### src/rtl/nr_mem_pkg.sv
// nr_mem_pkg: shared state encoding and overflow flag bit indices for the register bank
package nr_mem_pkg;
  typedef enum logic {SWEEP, RUN} state_t;
  localparam int OVF_POS = 0;
  localparam int OVF_NEG = 1;
endpackage

### src/rtl/nr_clear_sweeper.sv
// nr_clear_sweeper: SWEEP/RUN controller, one clear address per cycle; ports clk, clr (async), wipe -> busy, sweep_adr, sweep_we
module nr_clear_sweeper
  import nr_mem_pkg::*;
#(
  parameter int ADDR_W = 4
) (
  input  logic              clk,
  input  logic              clr,
  input  logic              wipe,
  output logic              busy,
  output logic [ADDR_W-1:0] sweep_adr,
  output logic              sweep_we
);
  state_t          state;
  logic [ADDR_W:0] cnt;
  always_ff @(posedge clk or posedge clr) begin
    if (clr) begin
      state <= SWEEP;
      cnt   <= '0;
      busy  <= 1'b1;
    end else if (wipe) begin
      state <= SWEEP;
      cnt   <= '0;
      busy  <= 1'b1;
    end else if (state == SWEEP) begin
      cnt <= cnt + 1'b1;
      if (cnt[ADDR_W-1:0] == '1) begin
        state <= RUN;
        busy  <= 1'b0;
      end
    end
  end
  // the extra counter bit keeps a finished count from aliasing onto address 0
  assign sweep_adr = cnt[ADDR_W-1:0];
  assign sweep_we  = (state == SWEEP) && !cnt[ADDR_W];
endmodule

### src/rtl/nr_param_register_bank.sv
// nr_param_register_bank: DATA_W x 2**ADDR_W bank, N_RD registered read ports with write-first bypass, sticky overflow flags, clear sweep; ports clk, clr (async), wipe, can_wrt, can_rd, adr_in, in0, adr_out, ovrflw -> rb_out, busy
module nr_param_register_bank
  import nr_mem_pkg::*;
#(
  parameter int DATA_W    = 8,
  parameter int ADDR_W    = 4,
  parameter int N_RD      = 3,
  parameter int FLAG_ADDR = 1
) (
  input  logic                     clk,
  input  logic                     clr,
  input  logic                     wipe,
  input  logic                     can_wrt,
  input  logic                     can_rd,
  input  logic [ADDR_W-1:0]        adr_in,
  input  logic [DATA_W-1:0]        in0,
  input  logic [N_RD*ADDR_W-1:0]   adr_out,
  input  logic [1:0]               ovrflw,
  output logic [N_RD*DATA_W-1:0]   rb_out,
  output logic                     busy
);
  localparam int DEPTH = 2 ** ADDR_W;
  logic [DATA_W-1:0] mem [DEPTH];
  logic [DATA_W-1:0] rd [N_RD];
  logic [DATA_W-1:0] ovf_mask;
  logic [DATA_W-1:0] wdat;
  logic [ADDR_W-1:0] sweep_adr;
  logic              sweep_we;
  nr_clear_sweeper #(.ADDR_W(ADDR_W)) u_sweep (
    .clk       (clk),
    .clr       (clr),
    .wipe      (wipe),
    .busy      (busy),
    .sweep_adr (sweep_adr),
    .sweep_we  (sweep_we)
  );
  assign ovf_mask = DATA_W'({ovrflw[OVF_NEG], ovrflw[OVF_POS]});
  // a user write to the flag entry still absorbs this cycle's overflow pulse
  assign wdat = in0 | ((adr_in == ADDR_W'(FLAG_ADDR)) ? ovf_mask : '0);
  always_ff @(posedge clk) begin
    for (int i = 0; i < DEPTH; i++) begin
      if (sweep_we) begin
        if (sweep_adr == ADDR_W'(i)) mem[i] <= '0;
      end else if (!wipe) begin
        if (can_wrt && adr_in == ADDR_W'(i)) mem[i] <= wdat;
        else if (i == FLAG_ADDR) mem[i] <= mem[i] | ovf_mask;
      end
    end
  end
  for (genvar k = 0; k < N_RD; k++) begin : g_rd
    logic [ADDR_W-1:0] ra;
    assign ra    = adr_out[k*ADDR_W +: ADDR_W];
    assign rd[k] = (can_wrt && ra == adr_in) ? wdat : mem[ra];
  end
  always_ff @(posedge clk or posedge clr) begin
    if (clr) rb_out <= '0;
    else if (sweep_we || wipe) rb_out <= '0;
    else if (can_rd) for (int k = 0; k < N_RD; k++) rb_out[k*DATA_W +: DATA_W] <= rd[k];
  end
endmodule

### config.mk
export PLATFORM = ihp-sg13g2
export DESIGN_NAME = nr_param_register_bank
export DESIGN_NICKNAME = d
export VERILOG_FILES = /design/src/rtl/nr_mem_pkg.sv /design/src/rtl/nr_clear_sweeper.sv /design/src/rtl/nr_param_register_bank.sv
export SDC_FILE = /design/constraint.sdc
export NUM_CORES = 1
export LEC_CHECK = 0
export BUFFER_PORTS_ARGS = -buffer_cell sg13g2_buf_1
export CORE_ASPECT_RATIO = 1.75
export CORE_MARGIN = 20
export CORE_UTILIZATION = 56
export CTS_CLUSTER_DIAMETER = 50
export DETAILED_ROUTE_END_ITERATION = 16
export MAX_ROUTING_LAYER = Metal4
export PLACE_DENSITY = 0.86
export SYNTH_ARGS = -nofsm -noshare
export SYNTH_HDL_FRONTEND = slang
export SYNTH_SLANG_ARGS = --single-unit
### constraint.sdc
create_clock -name clk -period 1.3 [get_ports clk]
set_input_delay 0.26 -clock clk [delete_from_list [all_inputs] [get_ports clk]]
set_output_delay 0.26 -clock clk [all_outputs]
set_load 0.02 [all_outputs]
### ihp-sg13g2_excerpts/config.mk
# Some lines of ihp-sg13g2/config.mk
# A value set with ?= is a default, which the design's own settings replace.
export DONT_USE_CELLS += \
sg13g2_lgcp_1 \
sg13g2_sighold \
sg13g2_slgcp_1 \
sg13g2_dfrbp_2
export CORE_MARGIN ?= 17.5
export PLACE_DENSITY ?= 0.65
export MIN_ROUTING_LAYER    ?= Metal2
export MAX_ROUTING_LAYER    ?= Metal5
### ihp-sg13g2_excerpts/tech.lef
# Some lines of ihp-sg13g2/lef/sg13g2_tech.lef
LAYER Metal1
  TYPE ROUTING ;
  DIRECTION HORIZONTAL ;
  PITCH 0.42 ;
  WIDTH 0.16 ;
END Metal1
LAYER Metal2
  TYPE ROUTING ;
  DIRECTION VERTICAL ;
  PITCH 0.48 ;
  WIDTH 0.20 ;
END Metal2
LAYER Metal3
  TYPE ROUTING ;
  DIRECTION HORIZONTAL ;
  PITCH 0.42 ;
  WIDTH 0.20 ;
END Metal3
LAYER Metal4
  TYPE ROUTING ;
  DIRECTION VERTICAL ;
  PITCH 0.48 ;
  WIDTH 0.20 ;
END Metal4
LAYER Metal5
  TYPE ROUTING ;
  DIRECTION HORIZONTAL ;
  PITCH 0.42 ;
  WIDTH 0.20 ;
END Metal5
# Some lines of ihp-sg13g2/lef/sg13g2_stdcell.lef
SITE CoreSite
  CLASS CORE ;
  SIZE 0.48 BY 3.78 ;
END CoreSite
### ihp-sg13g2_excerpts/setRC.tcl
# Some lines of ihp-sg13g2/setRC.tcl
# kohm/um and pF/um, for estimates until the routed wires are extracted.
set_layer_rc -layer Metal2 -resistance 2.53519E-03 -capacitance 1.69121E-04
set_layer_rc -layer Metal3 -resistance 1.54329E-03 -capacitance 1.82832E-04
set_layer_rc -layer Metal4 -resistance 6.31424E-04 -capacitance 1.66454E-04
set_layer_rc -layer Metal5 -resistance 6.84051E-04 -capacitance 8.57431E-05
set_wire_rc -signal -resistance 2.07259E-03 -capacitance 1.73072E-04
set_wire_rc -clock -resistance 2.48603E-03 -capacitance 1.44812E-04
### ihp-sg13g2_excerpts/cells.lib
/* Parts of the Liberty data used for synthesis and timing (excerpt, values as in the source).
   Cells: for some kinds of gate, the type with the most instances after synthesis of run 1. It also
   covers part of the worst setup path after layout of run 1. Delay tables are given for some arcs
   of that path. Where several tables fit an arc's edges, the slowest sets its delay; tables that
   set no delay on this path are left out. Further tables are examples, with their first few index
   points only. Everything else is left out. */
/* ihp-sg13g2/lib/sg13g2_stdcell_typ_1p20V_25C.lib */
library (sg13g2_stdcell_typ_1p20V_25C) {
  delay_model : table_lookup;
  capacitive_load_unit (1,pf);
  leakage_power_unit : "1pW";
  time_unit : "1ns";
  voltage_unit : "1V";
  nom_temperature : 25;
  nom_voltage : 1.2;
  operating_conditions (sg13g2_stdcell_typ_1p20V_25C) {
    process : 1;
    temperature : 25;
    voltage : 1.2;
  }
  power_lut_template (POWER_7x7ds1) {
    variable_1 : input_transition_time;
    variable_2 : total_output_net_capacitance;
  }
  lu_table_template (TIMING_DELAY_7x7ds1) {
    variable_1 : input_net_transition;
    variable_2 : total_output_net_capacitance;
  }
  power_lut_template (passive_POWER_7x1ds1) {
    variable_1 : input_transition_time;
  }
  cell (sg13g2_a21o_1) {
    area : 12.7008;
    pin (X) {
      direction : "output";
      function : "((A1*A2)+B1)";
      timing () {
        related_pin : "A1";
        timing_sense : positive_unate;
        timing_type : combinational;
        when : "!B1";
        cell_fall (TIMING_DELAY_7x7ds1) {
          index_1 ("0.0186, 0.0966, 0.174, 0.3294, 0.6408, 1.263, 2.5074");
          index_2 ("0.001, 0.0234, 0.039, 0.0648, 0.108, 0.18, 0.3");
          values ( \
            "0.0920313, 0.15567, 0.191379, 0.249237, 0.345431, 0.50541, 0.771917", \
            "0.121914, 0.18623, 0.222115, 0.27992, 0.376049, 0.536137, 0.802504", \
            "0.142003, 0.208081, 0.244239, 0.302252, 0.39852, 0.558587, 0.824769", \
            "0.171254, 0.24099, 0.277612, 0.336056, 0.432499, 0.592608, 0.85904", \
            "0.209216, 0.28636, 0.324124, 0.382978, 0.479533, 0.63979, 0.906487", \
            "0.254496, 0.345753, 0.386177, 0.447115, 0.543385, 0.703412, 0.970003", \
            "0.310362, 0.422948, 0.468375, 0.53322, 0.633791, 0.795325, 1.06228" \
          );
        }
      }
    }
    pin (A1) {
      direction : "input";
      capacitance : 0.00271758;
    }
    pin (A2) {
      direction : "input";
      capacitance : 0.00280734;
    }
    pin (B1) {
      direction : "input";
      capacitance : 0.00263163;
    }
  }
  cell (sg13g2_a22oi_1) {
    area : 10.8486;
    cell_leakage_power : 138.865;
    pin (Y) {
      direction : "output";
      function : "!((A1*A2)+(B1*B2))";
    }
    pin (A1) {
      direction : "input";
      capacitance : 0.00310361;
    }
    pin (A2) {
      direction : "input";
      capacitance : 0.00309569;
    }
    pin (B1) {
      direction : "input";
      capacitance : 0.00303787;
    }
    pin (B2) {
      direction : "input";
      capacitance : 0.00301539;
    }
  }
  cell (sg13g2_buf_1) {
    area : 7.2576;
    pin (X) {
      direction : "output";
      function : "A";
      timing () {
        related_pin : "A";
        timing_sense : positive_unate;
        timing_type : combinational;
        cell_fall (TIMING_DELAY_7x7ds1) {
          index_1 ("0.0186, 0.0966, 0.174, 0.3294, 0.6408, 1.263, 2.5074");
          index_2 ("0.001, 0.0234, 0.039, 0.0648, 0.108, 0.18, 0.3");
          values ( \
            "0.0526983, 0.107891, 0.142774, 0.200168, 0.296146, 0.455843, 0.722237", \
            "0.0854813, 0.142136, 0.177085, 0.234525, 0.330515, 0.491617, 0.756459", \
            "0.105421, 0.163464, 0.198522, 0.256115, 0.352066, 0.511884, 0.778005", \
            "0.132725, 0.194589, 0.229552, 0.287209, 0.383192, 0.54323, 0.809102", \
            "0.16867, 0.237272, 0.27227, 0.32979, 0.425438, 0.585066, 0.851331", \
            "0.212305, 0.292907, 0.329177, 0.387075, 0.482603, 0.641712, 0.908017", \
            "0.262584, 0.362418, 0.402889, 0.463657, 0.559591, 0.719389, 0.985341" \
          );
        }
      }
    }
    pin (A) {
      direction : "input";
      capacitance : 0.00226339;
    }
  }
  cell (sg13g2_dfrbpq_1) {
    area : 48.9888;
    cell_leakage_power : 510.516;
    pin (Q) {
      direction : "output";
      function : "IQ";
    }
    pin (CLK) {
      direction : "input";
      capacitance : 0.00276968;
      internal_power () {
        rise_power (passive_POWER_7x1ds1) {
          index_1 ("0.0186, 0.0966");
          values ( \
            "0.0110468, 0.0106605" \
          );
        }
      }
    }
    pin (D) {
      direction : "input";
      capacitance : 0.00141962;
    }
    pin (RESET_B) {
      direction : "input";
      capacitance : 0.00508666;
    }
    ff (IQ,IQN) {
      clear : "RESET_B'";
      clocked_on : "CLK";
      next_state : "D";
    }
  }
  cell (sg13g2_inv_1) {
    area : 5.4432;
    cell_leakage_power : 63.0032;
    pin (Y) {
      direction : "output";
      function : "!(A)";
    }
    pin (A) {
      direction : "input";
      capacitance : 0.00286745;
    }
  }
  cell (sg13g2_mux4_1) {
    area : 38.1024;
    cell_leakage_power : 464.975;
    pin (X) {
      direction : "output";
      function : "(A0*(!S0*!S1))+(A1*(S0*!S1))+(A2*(!S0*S1))+(A3*(S0*S1))";
      internal_power () {
        related_pin : "S1";
        rise_power (POWER_7x7ds1) {
          index_1 ("0.0186, 0.0966, 0.174");
          index_2 ("0.001, 0.0234");
          values ( \
            "0.00743647, 0.00773567", \
            "0.00772987, 0.00809227", \
            "0.00800182, 0.00827592" \
          );
        }
      }
    }
    pin (A0) {
      direction : "input";
      capacitance : 0.0027824;
    }
    pin (A1) {
      direction : "input";
      capacitance : 0.00275974;
    }
    pin (A2) {
      direction : "input";
      capacitance : 0.00278105;
    }
    pin (A3) {
      direction : "input";
      capacitance : 0.00284281;
    }
    pin (S0) {
      direction : "input";
      capacitance : 0.00824878;
    }
    pin (S1) {
      direction : "input";
      capacitance : 0.00501805;
    }
  }
  cell (sg13g2_nor2b_2) {
    area : 12.7008;
    pin (Y) {
      direction : "output";
      function : "!(A+!B_N)";
      timing () {
        related_pin : "B_N";
        timing_sense : positive_unate;
        timing_type : combinational;
        cell_rise (TIMING_DELAY_7x7ds1) {
          index_1 ("0.0186, 0.0966, 0.174, 0.3294, 0.6408, 1.263, 2.5074");
          index_2 ("0.001, 0.0468, 0.078, 0.1296, 0.216, 0.36, 0.6");
          values ( \
            "0.0785573, 0.213982, 0.30378, 0.452294, 0.700361, 1.11411, 1.80351", \
            "0.116584, 0.252127, 0.34221, 0.490906, 0.739416, 1.15316, 1.84362", \
            "0.14183, 0.278166, 0.368214, 0.51686, 0.765546, 1.17908, 1.86885", \
            "0.178896, 0.316831, 0.406917, 0.555457, 0.803968, 1.21797, 1.90772", \
            "0.230183, 0.372619, 0.462722, 0.611102, 0.859727, 1.27363, 1.96328", \
            "0.299348, 0.451771, 0.541562, 0.690273, 0.938432, 1.35275, 2.04218", \
            "0.39223, 0.563752, 0.653312, 0.801278, 1.05065, 1.46385, 2.15312" \
          );
        }
      }
    }
    pin (A) {
      direction : "input";
      capacitance : 0.00567165;
    }
    pin (B_N) {
      direction : "input";
      capacitance : 0.00268047;
    }
  }
  cell (sg13g2_o21ai_1) {
    area : 9.072;
    cell_leakage_power : 126.64;
    pin (Y) {
      direction : "output";
      function : "!((A1+A2)*B1)";
    }
    pin (A1) {
      direction : "input";
      capacitance : 0.00337155;
    }
    pin (A2) {
      direction : "input";
      capacitance : 0.0033406;
    }
    pin (B1) {
      direction : "input";
      capacitance : 0.00320963;
    }
  }
}
Yosys cells after proc, flatten, opt, wreduce, memory -nomap -nowiden --
Memory sizes are Yosys's and may differ from the RTL's. Index checks and enable logic that the tools add are counted.
Word-level totals: bits of input ports 31, flip-flop bits (word level) 31, memories kept 1, RAM bits 128, output and inout bits 25, logic and storage cells 289
Memories:
- mem | words 16, bits a word 8, rd ports 4, clocked after Yosys merged registers in 0, write ports 2, line nr_param_register_bank.sv:23 | logic [DATA_W-1:0] mem [DEPTH];
Operators by class: bitwise gates (word level) 20, reductions and logical operators 41, $add $sub $neg 1, eq/ne operators 34, multiplexer cells 188
Operator list (number):
- 2-to-1 mux 8 bit | 34
- 2-to-1 mux 1 bit | 135
- OR reduction 8 bit | 14
- == test 4 bit, second input constant | 16
- 2-to-1 mux 4 bit | 14
- 2-to-1 mux 24 bit | 2
- == test 4 x 3 -> 1 bit, second input constant | 8
- logical AND 1 bit | 20
- bitwise OR 1 bit | 17
- == test 4 x 2 -> 1 bit, second input constant | 4
- bitwise OR 8 x 2 -> 8 bit | 2
- == test 4 bit | 3
- 2-to-1 mux 5 bit | 2
- == test 4 x 1 -> 1 bit, second input constant | 2
- zero test 4 bit | 2
- adder 5 x 1 -> 5 bit, second input constant | 1
- nonzero test 2 bit | 2
- 2-to-1 mux 2 bit | 1
- inequality test 2 bit, second input constant | 1
- AND reduction 2 bit | 1
- zero test 1 bit | 1
- logical OR 1 bit | 1
- inverter 1 bit | 1

Logic depth before layout (Yosys ltp) --
Gate-level depths: netlist of run 1.
depth in word-level cells 22, mapped depth 8, depth with buffers taken out 5

By module --
From an unflattened synthesis of run 1, not the netlist that was laid out.
Unflattened totals: cell total of the unflattened synthesis 899, area total of the unflattened synthesis 17682.4 µm²
By module, submodules not included:
- nr_param_register_bank | area each 17090.9 µm², instances 1, cells each 865
- nr_clear_sweeper | area each 591.5 µm², instances 1, cells each 34

Least setup slack after synthesis of run 1 --
Ideal clock, no wire load.
path kind input-to-reg, from input adr_out[2], to register rb_out[1], stages 7, required time 1.177 ns, slack 0.077 ns, setup time 0.123 ns, arrival time 1.099 ns, path through buf_2 -> buf_4 -> mux4_1 -> a22oi_1 -> and2_1 -> mux2_1 -> o21ai_1
Between the ends: cells in the longest elaborated chain, start to end 5
Ends and longest elaborated chain:
- from (decl) | line nr_param_register_bank.sv:17 | input logic [N_RD*ADDR_W-1:0] adr_out,
- parallel branches: the longest is 2 deep, another holds memory (16 x 8 bit)
- 2-to-1 mux 8 bit (*) | line nr_param_register_bank.sv:53 | assign rd[k] = (can_wrt && ra == adr_in) ? wdat : mem[ra];
- 2-to-1 mux 24 bit (*) | line nr_param_register_bank.sv:58 | else if (can_rd) for (int k = 0; k < N_RD; k++) rb_out[k*DATA_W +: DATA_W] <= rd[k];
- 2-to-1 mux 24 bit (*) | line nr_param_register_bank.sv:57 | else if (sweep_we || wipe) rb_out <= '0;
- to (signal assigned) | line nr_param_register_bank.sv:56 | if (clr) rb_out <= '0;
- to (signal assigned) | line nr_param_register_bank.sv:57
- to (decl) | line nr_param_register_bank.sv:19 | output logic [N_RD*DATA_W-1:0] rb_out,
Mark *: on every way between the ends. The select of a mux whose other input is x is not followed. A chain may end at the register's enable or synchronous reset.

Use of the excerpt's cells after synthesis of run 1 --
Instances and area:
- dfrbpq_1 | number 159, total area 7789.2 µm²
- a22oi_1 | number 107, total area 1160.8 µm²
- mux4_1 | number 96, total area 3657.8 µm²
- o21ai_1 | number 84, total area 762.0 µm²
- inv_1 | number 83, total area 451.8 µm²
- buf_1 | number 28, total area 203.2 µm²
- a21o_1 | number 14, total area 177.8 µm²
- nor2b_2 | number 1, total area 12.7 µm²
- types not in the excerpt (28) | number 356, total area 3690.5 µm²
- total | number 928, total area 17905.9 µm²

Slew, load and delay along the final worst setup path of run 1 --
Loads are pin plus wire capacitance. Wire resistance can move a delay away from a plain table lookup.
Start of the path: path kind reg-to-reg, launch clock arrival 0.3747 ns
Arc by arc:
- dfrbpq_1 | timing arc CLK to Q, edge in and out rise to fall, input wire delay 0.0000 ns, slew at the input 0.0239 ns, load capacitance 0.0103 pF, arc delay 0.1795 ns
- buf_1 | timing arc A to X, edge in and out fall to fall, input wire delay 0.0001 ns, slew at the input 0.0401 ns, load capacitance 0.0263 pF, arc delay 0.1236 ns
- nor3_1 | timing arc B to Y, edge in and out fall to rise, input wire delay 0.0004 ns, slew at the input 0.0876 ns, load capacitance 0.0104 pF, arc delay 0.1781 ns
- nor2b_2 | timing arc B_N to Y, edge in and out rise to rise, input wire delay 0.0001 ns, slew at the input 0.1654 ns, load capacitance 0.0330 pF, arc delay 0.2338 ns
- a21oi_2 | timing arc A2 to Y, edge in and out rise to fall, input wire delay 0.0007 ns, slew at the input 0.1601 ns, load capacitance 0.0699 pF, arc delay 0.2496 ns
- a21o_1 | timing arc A1 to X, edge in and out fall to fall, input wire delay 0.0031 ns, slew at the input 0.2552 ns, load capacitance 0.0123 pF, arc delay 0.1916 ns
End of the path: arrival time 1.5355 ns, required time 1.5546 ns, slack 0.0191 ns

==> results of run 1 <==
[placed cells by master (no fill, tap or decap), types with 2 or more instances in the layout]
cell | Yosys | layout
a21o_1 | 14 | 14
a21o_2 | 4 | 4
a21oi_1 | 4 | 4
a221oi_1 | 2 | 2
a22oi_1 | 107 | 107
and2_1 | 48 | 48
and3_1 | 7 | 6
and4_1 | 2 | 2
buf_1 | 28 | 140
buf_16 | 0 | 21
buf_2 | 28 | 29
buf_4 | 25 | 24
buf_8 | 14 | 78
dfrbpq_1 | 159 | 159
inv_1 | 83 | 83
inv_2 | 1 | 2
mux2_1 | 6 | 6
mux4_1 | 96 | 96
nand2_1 | 77 | 77
nand2_2 | 2 | 2
nand2b_1 | 19 | 19
nand3_1 | 40 | 40
nand3b_1 | 2 | 2
nand4_1 | 3 | 3
nor2_1 | 15 | 15
nor2b_1 | 17 | 17
nor3_1 | 13 | 12
nor3_2 | 4 | 5
nor4_2 | 2 | 4
o21ai_1 | 84 | 84
tiehi | 1 | 128
xnor2_1 | 10 | 10
xor2_1 | 6 | 6
[layer usage]
layer   up-vias  global-route usage  part of all wire
Metal5        -                   -                 0
Metal4        0              0.0671              0.23
Metal3     1362               0.164              0.33
Metal2     4718               0.387              0.44
Metal1     4122                   -                 -
[logic make-up after synthesis]
kind of cell / Yosys count / synth area share
compound gates: 216 / 0.125
xor+xnor: 16 / 0.0130
buf+inv: 179 / 0.0899
flops: 159 / 0.435
mux: 102 / 0.210
other cells: 1 / 0.000405
simple gates: 255 / 0.126
[Yosys cell counts, drive strengths merged]
library cell	count	share of area
nand2b	19	0.0096
dfrbpq	159	0.44
mux4	96	0.20
and2	48	0.024
a21oi	5	0.0028
nand2	79	0.032
tiehi	1	0.00041
and3	7	0.0050
xor2	6	0.0049
a221oi	2	0.0016
nor2b	18	0.0093
mux2	6	0.0061
nand4	3	0.0018
inv	84	0.026
a22oi	107	0.065
and4	2	0.0016
a21o	18	0.013
nor2	16	0.0067
xnor2	10	0.0081
o21ai	84	0.043
nor3	17	0.010
nand3b	2	0.0014
nor4	4	0.0036
buf	95	0.064
nand3	40	0.020
[worst max-delay path, delay by kind of cell (launching register included)]
kind            cells  cell delay (ns)
buf+inv             1             0.12
flops               1             0.18
compound gates      2             0.44
simple gates        2             0.41
[through the flow]
step                cell area [sq um]  hold WS, ns  setup slack (ns)
finish                          22100        0.178            0.0191
global route                    22100        0.154          -0.00962
global placement                20600        0.273            -0.112
floorplan                       18800        0.281            0.0774
CTS                             22100        0.150            0.0587
detailed placement              20600        0.283            -0.168
[timing repair]
| item | 4_1_cts | 5_1_grt |
|---|---|---|
| resized for setup | 0 | 8 |
| pin swaps | 1 | 3 |
| cloned | 0 | 0 |
| hold endpoints to repair | 0 | 0 |
| endpoints found under the setup margin | 2 | 13 |
| hold buffers | 0 | 0 |
| setup buffers | 2 | 1 |
[power groups by stage]
stage / Clock [mW] / Sequential (mW) / Combinational, mW
after floorplan: 0 / 6.97 / 0.894
after global placement: 0 / 7.02 / 1.23
after detailed placement: 0 / 7.04 / 1.26
after CTS: 5.39 / 7.00 / 1.31
after global routing: 5.61 / 7.03 / 1.42
final: 5.44 / 7.01 / 1.37
[state kept, by name, summed over array words and instances (netlist names)]
name and count:
rb_out 24, u_sweep.state 1, mem 128, u_sweep.busy 1
u_sweep.cnt 5
[cell type report]
type | count | share of cell area
Clock buffer | 49 | 0.0679
Clock inverter | 1 | 0.000246
Timing Repair Buffer | 243 | 0.132
Inverter | 84 | 0.0208
Multi-Input combinational cell | 589 | 0.385
Sequential cell | 159 | 0.352
Tie cell | 128 | 0.0420
[worst paths after layout]
| path | start | endpoint | cells after the start | slack [ns] |
|---|---|---|---|---|
| setup / recovery | u_sweep.cnt[4]$_DFFE_PP0P_ | mem[0][7]$_SDFFCE_PN0P_ | 5 | 0.02 |
| hold / removal | ovrflw[1] | mem[1][1]$_DFFE_PP_ | 3 | 0.18 |
| setup reg to reg | u_sweep.cnt[4]$_DFFE_PP0P_ | mem[0][7]$_SDFFCE_PN0P_ | 5 | 0.02 |
| hold reg to reg | rb_out[9]$_DFFE_PP0P_ | rb_out[9]$_DFFE_PP0P_ | 2 | 0.29 |
| max in group asynchronous | clr | rb_out[7]$_DFFE_PP0P_ | 3 | 0.75 |
| min in group asynchronous | clr | rb_out[0]$_DFFE_PP0P_ | 2 | 0.23 |
==> impl_metrics.yaml, run 1 <==
clock_network:
  cts_root_buffer: "buf_8"
  cts.clk_slew.worst_paths_ns: 0.03
  clk_latency_ns: 0.38
  cts_max_level: 5
  cts_tree: "done"
  clkSinkCount: 159
  cts_buffers: 49
  clk_path_buf_depth: 3
power_and_ir_drop:
  peakVddDrop_mv: 18.6
  power.density_nw_per_um2: 624
  seqPwrFrac: 0.507
  p_sw_mw: 2.63
  switching_share: 0.190
  p_int_mw: 11.2
  clockPowerShare: 0.393
  p_comb_frac: 0.099
  p_leak_nw: 781
  power.total_mw: 13.8
worst_setup_path:
  crit_path_cell_trace: "buf_1, nor3_1, nor2b_2, a21oi_2, a21o_1"
  critPathArrivalTime_ns: 1.54
  slowest_delay_ns: 0.25
  cp-end-kind: "register"
  slowest_stage: "a21oi_2"
  crit_type: "reg -> reg"
  cp.required_ns: 1.55
  cp_max_fo: 8
  start_kind: "register"
finish:
  final_core_util: 0.712
  drive_gt1_frac: 0.138
  insertedDiodeCount: 0
  areaGrowthSynthToFinish_pct: 23.6
  n_fill_cell: 1100
  instances_no_fill: 1253
  ff_latch_area_sq_um: 7790
  finalNetCount: 1285
  multi_input_area_sq_um: 8530
global_route:
  grt_usage: 0.202
  overflow: 0
  grt_max_degree: 17
  grt_pass1_wl_mm: 77.4
  grt_pass1_vias: 9376
  antenna_found_initial: 0
timing:
  fin_crit_sh: 0.985
  drv_slew: 0
  clock-skew-final_ns: 0.0118
  setup_violations: 0
  final_hold_viol_count: 0
  max_freq_ghz: 0.781
  tightest_slew_ns: 0.319
  slew_headroom: 0.873
  fin_crit_ns: 1.28
  fanout_violations: 1
  setup_tns_ns: 0
place:
  io_buffers: 55
  dp_hpwl_mm: 36.0
  dp_cells: 1200
  gp_congestion: 0.631
status:
  violations: "max-fanout violations"
  status: "finished with violations"
detailed_routing:
  wl_metal4_mm: 12.4
  dr_wl_metal3_mm: 18.1
  drt-initial-drc-count: 1258
  drt-pass1-iter-count: 7
  vias_per_cell: 8.14
  drtAntennaViolNets: 0
  dr_total_vias: 10200
  wl_mm: 54.2
  drc: 0
  wl_metal2_mm: 23.7
  wl_per_cell_um: 43.3
synth:
  yosysWarnings: 1
  synth_area_sq_um: 17900
  seq_area_frac_synth: 0.435
  synth_area_per_cell_sq_um: 19.3
  synth-seq-cells: 159
  ys_types: 36
  synthCells: 928
min_path:
  hold_path_class: "in -> reg"
die:
  fp.coreArea_sq_um: 31100
  fp-row-count: 61
  initial_core_util: 0.576
  die_area_sq_um: 48500
  die_y_um: 277
  die_w_um: 175
  pin_count: 56
  tap_cells: 0
flow_run:
  maxCapViolCount: 0
Note: power is estimated with default switching activity, not from simulation.
==> run 2, diff against run 1 <==
PLACE_DENSITY = not set   (was 0.86)
PLACE_DENSITY_LB_ADDON = 0.3   (was not set)
==> impl_metrics.yaml, run 2 (same netlist as run 1, synthesis figures left out) <==
status:
  status: "finished with violations"
  violations: "max-fanout violations"
timing:
  tightest_slew_ns: 0.304
  slew_headroom: 0.879
  drv_slew: 0
  max_freq_ghz: 0.830
  fin_crit_sh: 0.927
  clock-skew-final_ns: 0.0103
  fin_crit_ns: 1.21
  final_hold_viol_count: 0
  fanout_violations: 1
  setup_violations: 0
  grt_setup_unrepaired: "no"
clock_network:
  cts_root_buffer: "buf_8"
  cts_tree: "done"
  cts_buffers: 49
  clkSinkCount: 159
  clk_latency_ns: 0.37
  cts.clk_slew.worst_paths_ns: 0.03
  hold_buffers: 0
  clk_path_buf_depth: 3
  cts_max_level: 5
finish:
  final_common_cell: "dfrbpq_1"
  drive_gt1_frac: 0.143
  areaGrowthSynthToFinish_pct: 23.2
  instances_no_fill: 1242
  reg_top3: "mem: 128 flops, rb_out: 24 flops, u_sweep.cnt: 5 flops"
  largest-register: "mem"
  insertedDiodeCount: 0
  finalNetCount: 1274
  mostFrequentLayoutCells: "dfrbpq_1 (157), tiehi (128), buf_1 (127)"
  largest_reg_flops: 128
power_and_ir_drop:
  power.total_mw: 13.6
  power.density_nw_per_um2: 616
  peakVddDrop_mv: 10.4
  p_leak_nw: 747
worst_setup_path:
  start_kind: "register"
  ff2ff_path_depth: 7
  slowest_delay_ns: 0.22
  rrSetupSlack_ns: 0.09
  crit_type: "reg -> reg"
  path_delay_family: "simple AND/OR/NAND/NOR gates"
  crit_path_cell_trace: "nor2_2, nor4_2, buf_2, buf_1, and3_2, a21o_2, o21ai_1"
  cp_max_fo: 8
  critPathArrivalTime_ns: 1.45
  cp_num_buf_inv: 2
  slowest_stage: "dfrbpq_2"
  cp-end-kind: "register"
  cp.required_ns: 1.54
  path_depth: 7
die:
  fp-row-count: 61
  tap_cells: 0
  initial_core_util: 0.576
  die_w_um: 175
  pin_count: 56
  fp.coreArea_sq_um: 31100
  die_y_um: 277
  die_area_sq_um: 48500
place:
  dp_cells: 1186
  dp_hpwl_mm: 33.6
  gp_congestion: 0.628
  io_buffers: 55
detailed_routing:
  drt-initial-drc-count: 749
  drt-pass1-iter-count: 5
  drc: 0
  dr_total_vias: 8787
  wl_mm: 42.7
  vias_per_cell: 7.07
  drtAntennaViolNets: 0
  wl_per_cell_um: 34.4
min_path:
  hold_path_class: "in -> reg"
  whs_path_depth: 3
global_route:
  overflow: 0
  grt_usage: 0.164
  grt_pass1_vias: 8260
  grt_max_degree: 17
  grt_pass1_wl_mm: 63.3
  antenna_found_initial: 0
flow_run:
  maxCapViolCount: 0
-- run 2: area by class of cell --
cell class,count,area (sq um)
clock inverters,1,5.44
flip-flops and latches,159,7790
inverters,84,459
repair buffers,232,2850
tie cells,128,929
multi-input cells,589,8520
fillers,1292,9040
clock buffers,49,1500
-- run 2: timing repair --
item | in CTS | in global routing
gates resized for setup | 3 | 6
setup buffers | 0 | 6
endpoints found under the setup margin | 3 | 37
pin swaps | 0 | 2
-- run 2: worst paths after layout --
| check | endpoint | from |
|---|---|---|
| hold / removal | mem[1][0]$_DFFE_PP_ | ovrflw[0] |
| max in group asynchronous | u_sweep.busy$_DFFE_PP1P_ | clr |
| min in group asynchronous | rb_out[8]$_DFFE_PP0P_ | clr |
| setup / recovery | mem[10][7]$_SDFFCE_PN0P_ | u_sweep.cnt[4]$_DFFE_PP0P_ |
| setup reg to reg | mem[10][7]$_SDFFCE_PN0P_ | u_sweep.cnt[4]$_DFFE_PP0P_ |
| hold reg to reg | rb_out[9]$_DFFE_PP0P_ | rb_out[9]$_DFFE_PP0P_ |
-- run 2: metal layers --
metal,vias to the layer above,track usage,wire (um)
Metal1,4110,-,-
Metal2,4114,0.342,23300
Metal3,563,0.139,14600
Metal4,0,0.0178,4750
Metal5,-,-,0
-- run 2: power by group --
part	switching, mW	internal (mW)	total (mW)
Sequential	0.155	6.84	6.99
Clock	1.66	3.65	5.31
Combinational	0.588	0.707	1.30
Total	2.40	11.2	13.6
-- run 2: through the flow --
step	setup slack [ns]	TNS, ns	utilization	area [sq um]	hold slack, ns
CTS	0.00259	0	0.707	22000	0.160
detailed placement	-0.0730	-1.49	0.658	20500	0.277
global placement	-0.0501	-0.487	0.658	20500	0.273
global route	0.0222	0	0.709	22100	0.142
finish	0.0946	0	0.709	22100	0.177
floorplan	0.0774	0	-	18800	0.281
-- run 2: worst reg2reg max path, stage delays in order (launching register included) --
cell	delay [ns]
dfrbpq_2	0.22
nor2_2	0.08
nor4_2	0.10
buf_2	0.14
buf_1	0.10
and3_2	0.18
a21o_2	0.17
o21ai_1	0.09
==> run 3, diff against run 2 <==
CELL_PAD_IN_SITES_DETAIL_PLACEMENT = 1   (was not set)
CELL_PAD_IN_SITES_GLOBAL_PLACEMENT = 1   (was not set)
CORE_UTILIZATION = 46   (was 56)
==> impl_metrics.yaml, run 3 (same netlist as run 1, synthesis figures left out) <==
finish:
  final_common_cell: "dfrbpq_1"
  instances_no_fill: 1241
  largest-register: "mem"
  mostFrequentLayoutCells: "dfrbpq_1 (157), tiehi (128), buf_1 (121)"
  finalNetCount: 1273
  largest_reg_flops: 128
  drive_gt1_frac: 0.143
  areaGrowthSynthToFinish_pct: 23.2
  insertedDiodeCount: 0
  reg_top3: "mem: 128 flops, rb_out: 24 flops, u_sweep.cnt: 5 flops"
worst_setup_path:
  cp_max_fo: 8
  path_delay_family: "simple AND/OR/NAND/NOR gates"
  cp_num_buf_inv: 3
  cp-end-kind: "register"
  slowest_delay_ns: 0.21
  slowest_stage: "dfrbpq_2"
  start_kind: "register"
  crit_type: "reg -> reg"
  crit_path_cell_trace: "nor2_2, nor4_2, buf_2, nand3_1, buf_8, buf_1, o21ai_1"
  cp.required_ns: 1.54
  critPathArrivalTime_ns: 1.46
power_and_ir_drop:
  power.density_nw_per_um2: 619
  p_int_mw: 11.2
  power.total_mw: 13.7
  peakVddDrop_mv: 12.8
  seqPwrFrac: 0.512
  switching_share: 0.180
  p_comb_frac: 0.096
  p_leak_nw: 1050
  p_sw_mw: 2.46
  clockPowerShare: 0.392
detailed_routing:
  dr_wl_metal3_mm: 16.0
  drt-pass1-iter-count: 5
  drt-initial-drc-count: 602
  wl_metal2_mm: 27.5
  wl_per_cell_um: 37.8
  dr_total_vias: 8646
  wl_mm: 46.9
  drtAntennaViolNets: 0
  drc: 0
  vias_per_cell: 6.97
  top_layer_used: "Metal4"
  wl_metal4_mm: 3.39
global_route:
  grt_pass1_vias: 8415
  grt_pass1_wl_mm: 68.8
  grt_max_degree: 17
  overflow: 0
  grt_usage: 0.153
  antenna_found_initial: 0
clock_network:
  cts.clk_slew.worst_paths_ns: 0.03
  postCtsSetupRepairBufs: 0
  cts_root_buffer: "buf_8"
  clk_latency_ns: 0.38
  cts_tree: "done"
  cts_max_level: 5
  clkSinkCount: 159
  post_cts_resized: 0
  hold_buffers: 0
  clk_path_buf_depth: 3
  cts_buffers: 49
timing:
  hold_ws_ns: 0.151
  fin_crit_ns: 1.22
  clock-skew-final_ns: 0.00608
  tightest_slew_ns: 0.268
  grt_setup_unrepaired: "no"
  setup_violations: 0
  final_hold_viol_count: 0
  fanout_violations: 1
  slew_headroom: 0.893
  fin_crit_sh: 0.942
  drv_slew: 0
  max_freq_ghz: 0.817
die:
  initial_core_util: 0.468
  die_area_sq_um: 56900
  fp.coreArea_sq_um: 38200
  die_w_um: 189
  fp-row-count: 68
  pin_count: 56
  die_y_um: 301
  tap_cells: 0
place:
  gp_congestion: 0.600
  dp_hpwl_mm: 37.0
  dp_cells: 1191
  io_buffers: 55
flow_run:
  maxCapViolCount: 0
status:
  status: "finished with violations"
  violations: "max-fanout violations"
min_path:
  hold_path_class: "in -> reg"
-- run 3: final timing paths --
kind,start,end,slack [ns],cells after the start
max in group asynchronous,clr,rb_out[11]$_DFFE_PP0P_,0.77,4
min in group asynchronous,clr,u_sweep.cnt[4]$_DFFE_PP0P_,0.28,2
worst min register to register,rb_out[0]$_DFFE_PP0P_,rb_out[0]$_DFFE_PP0P_,0.29,2
worst max register to register,u_sweep.state$_DFF_PP0_,mem[8][6]$_SDFFCE_PN0P_,0.08,7
worst max-delay path,u_sweep.state$_DFF_PP0_,mem[8][6]$_SDFFCE_PN0P_,0.08,7
worst min-delay path,ovrflw[0],mem[1][0]$_DFFE_PP_,0.15,3
-- run 3: cell type report --
type / instances / area, sq um
clock buffers: 49 / 1500
clock inverters: 1 / 5.44
fillers: 2366 / 16200
inverters: 84 / 459
multi-input cells: 589 / 8500
flip-flops and latches: 159 / 7790
tie cells: 128 / 929
repair buffers: 231 / 2880
-- run 3: metrics by stage --
step	setup slack (ns)	util	TNS, ns	instance area [sq um]
after floorplan	0.0774	-	0	18800
after global placement	-0.0280	0.537	-0.377	20500
after detailed placement	-0.0622	0.537	-1.88	20500
after CTS	0.0334	0.577	0	22100
after global routing	0.00155	0.577	0	22100
final	0.0757	0.577	0	22100
-- run 3: worst register-to-register path, delay by kind of cell, from the launching register on --
| family | cells | stage delay [ns] |
|---|---|---|
| buffers and inverters | 3 | 0.39 |
| flip-flops | 1 | 0.21 |
| AO/OA/AOI/OAI | 1 | 0.09 |
| AND/OR/NAND/NOR | 3 | 0.40 |
-- run 3: layer usage --
metal,vias up,global-route usage
Metal1,4105,-
Metal2,4171,0.327
Metal3,370,0.129
Metal4,0,0.0103
Metal5,-,-
-- run 3: power by group through the flow --
stage / Sequential, mW / Clock, mW / Combinational (mW)
2_1_floorplan: 6.97 / 0 / 0.894
3_3_place_gp: 7.02 / 0 / 1.26
3_5_place_dp: 7.04 / 0 / 1.28
4_1_cts: 6.99 / 5.36 / 1.30
5_1_grt: 7.01 / 5.58 / 1.40
6_report: 6.99 / 5.35 / 1.31
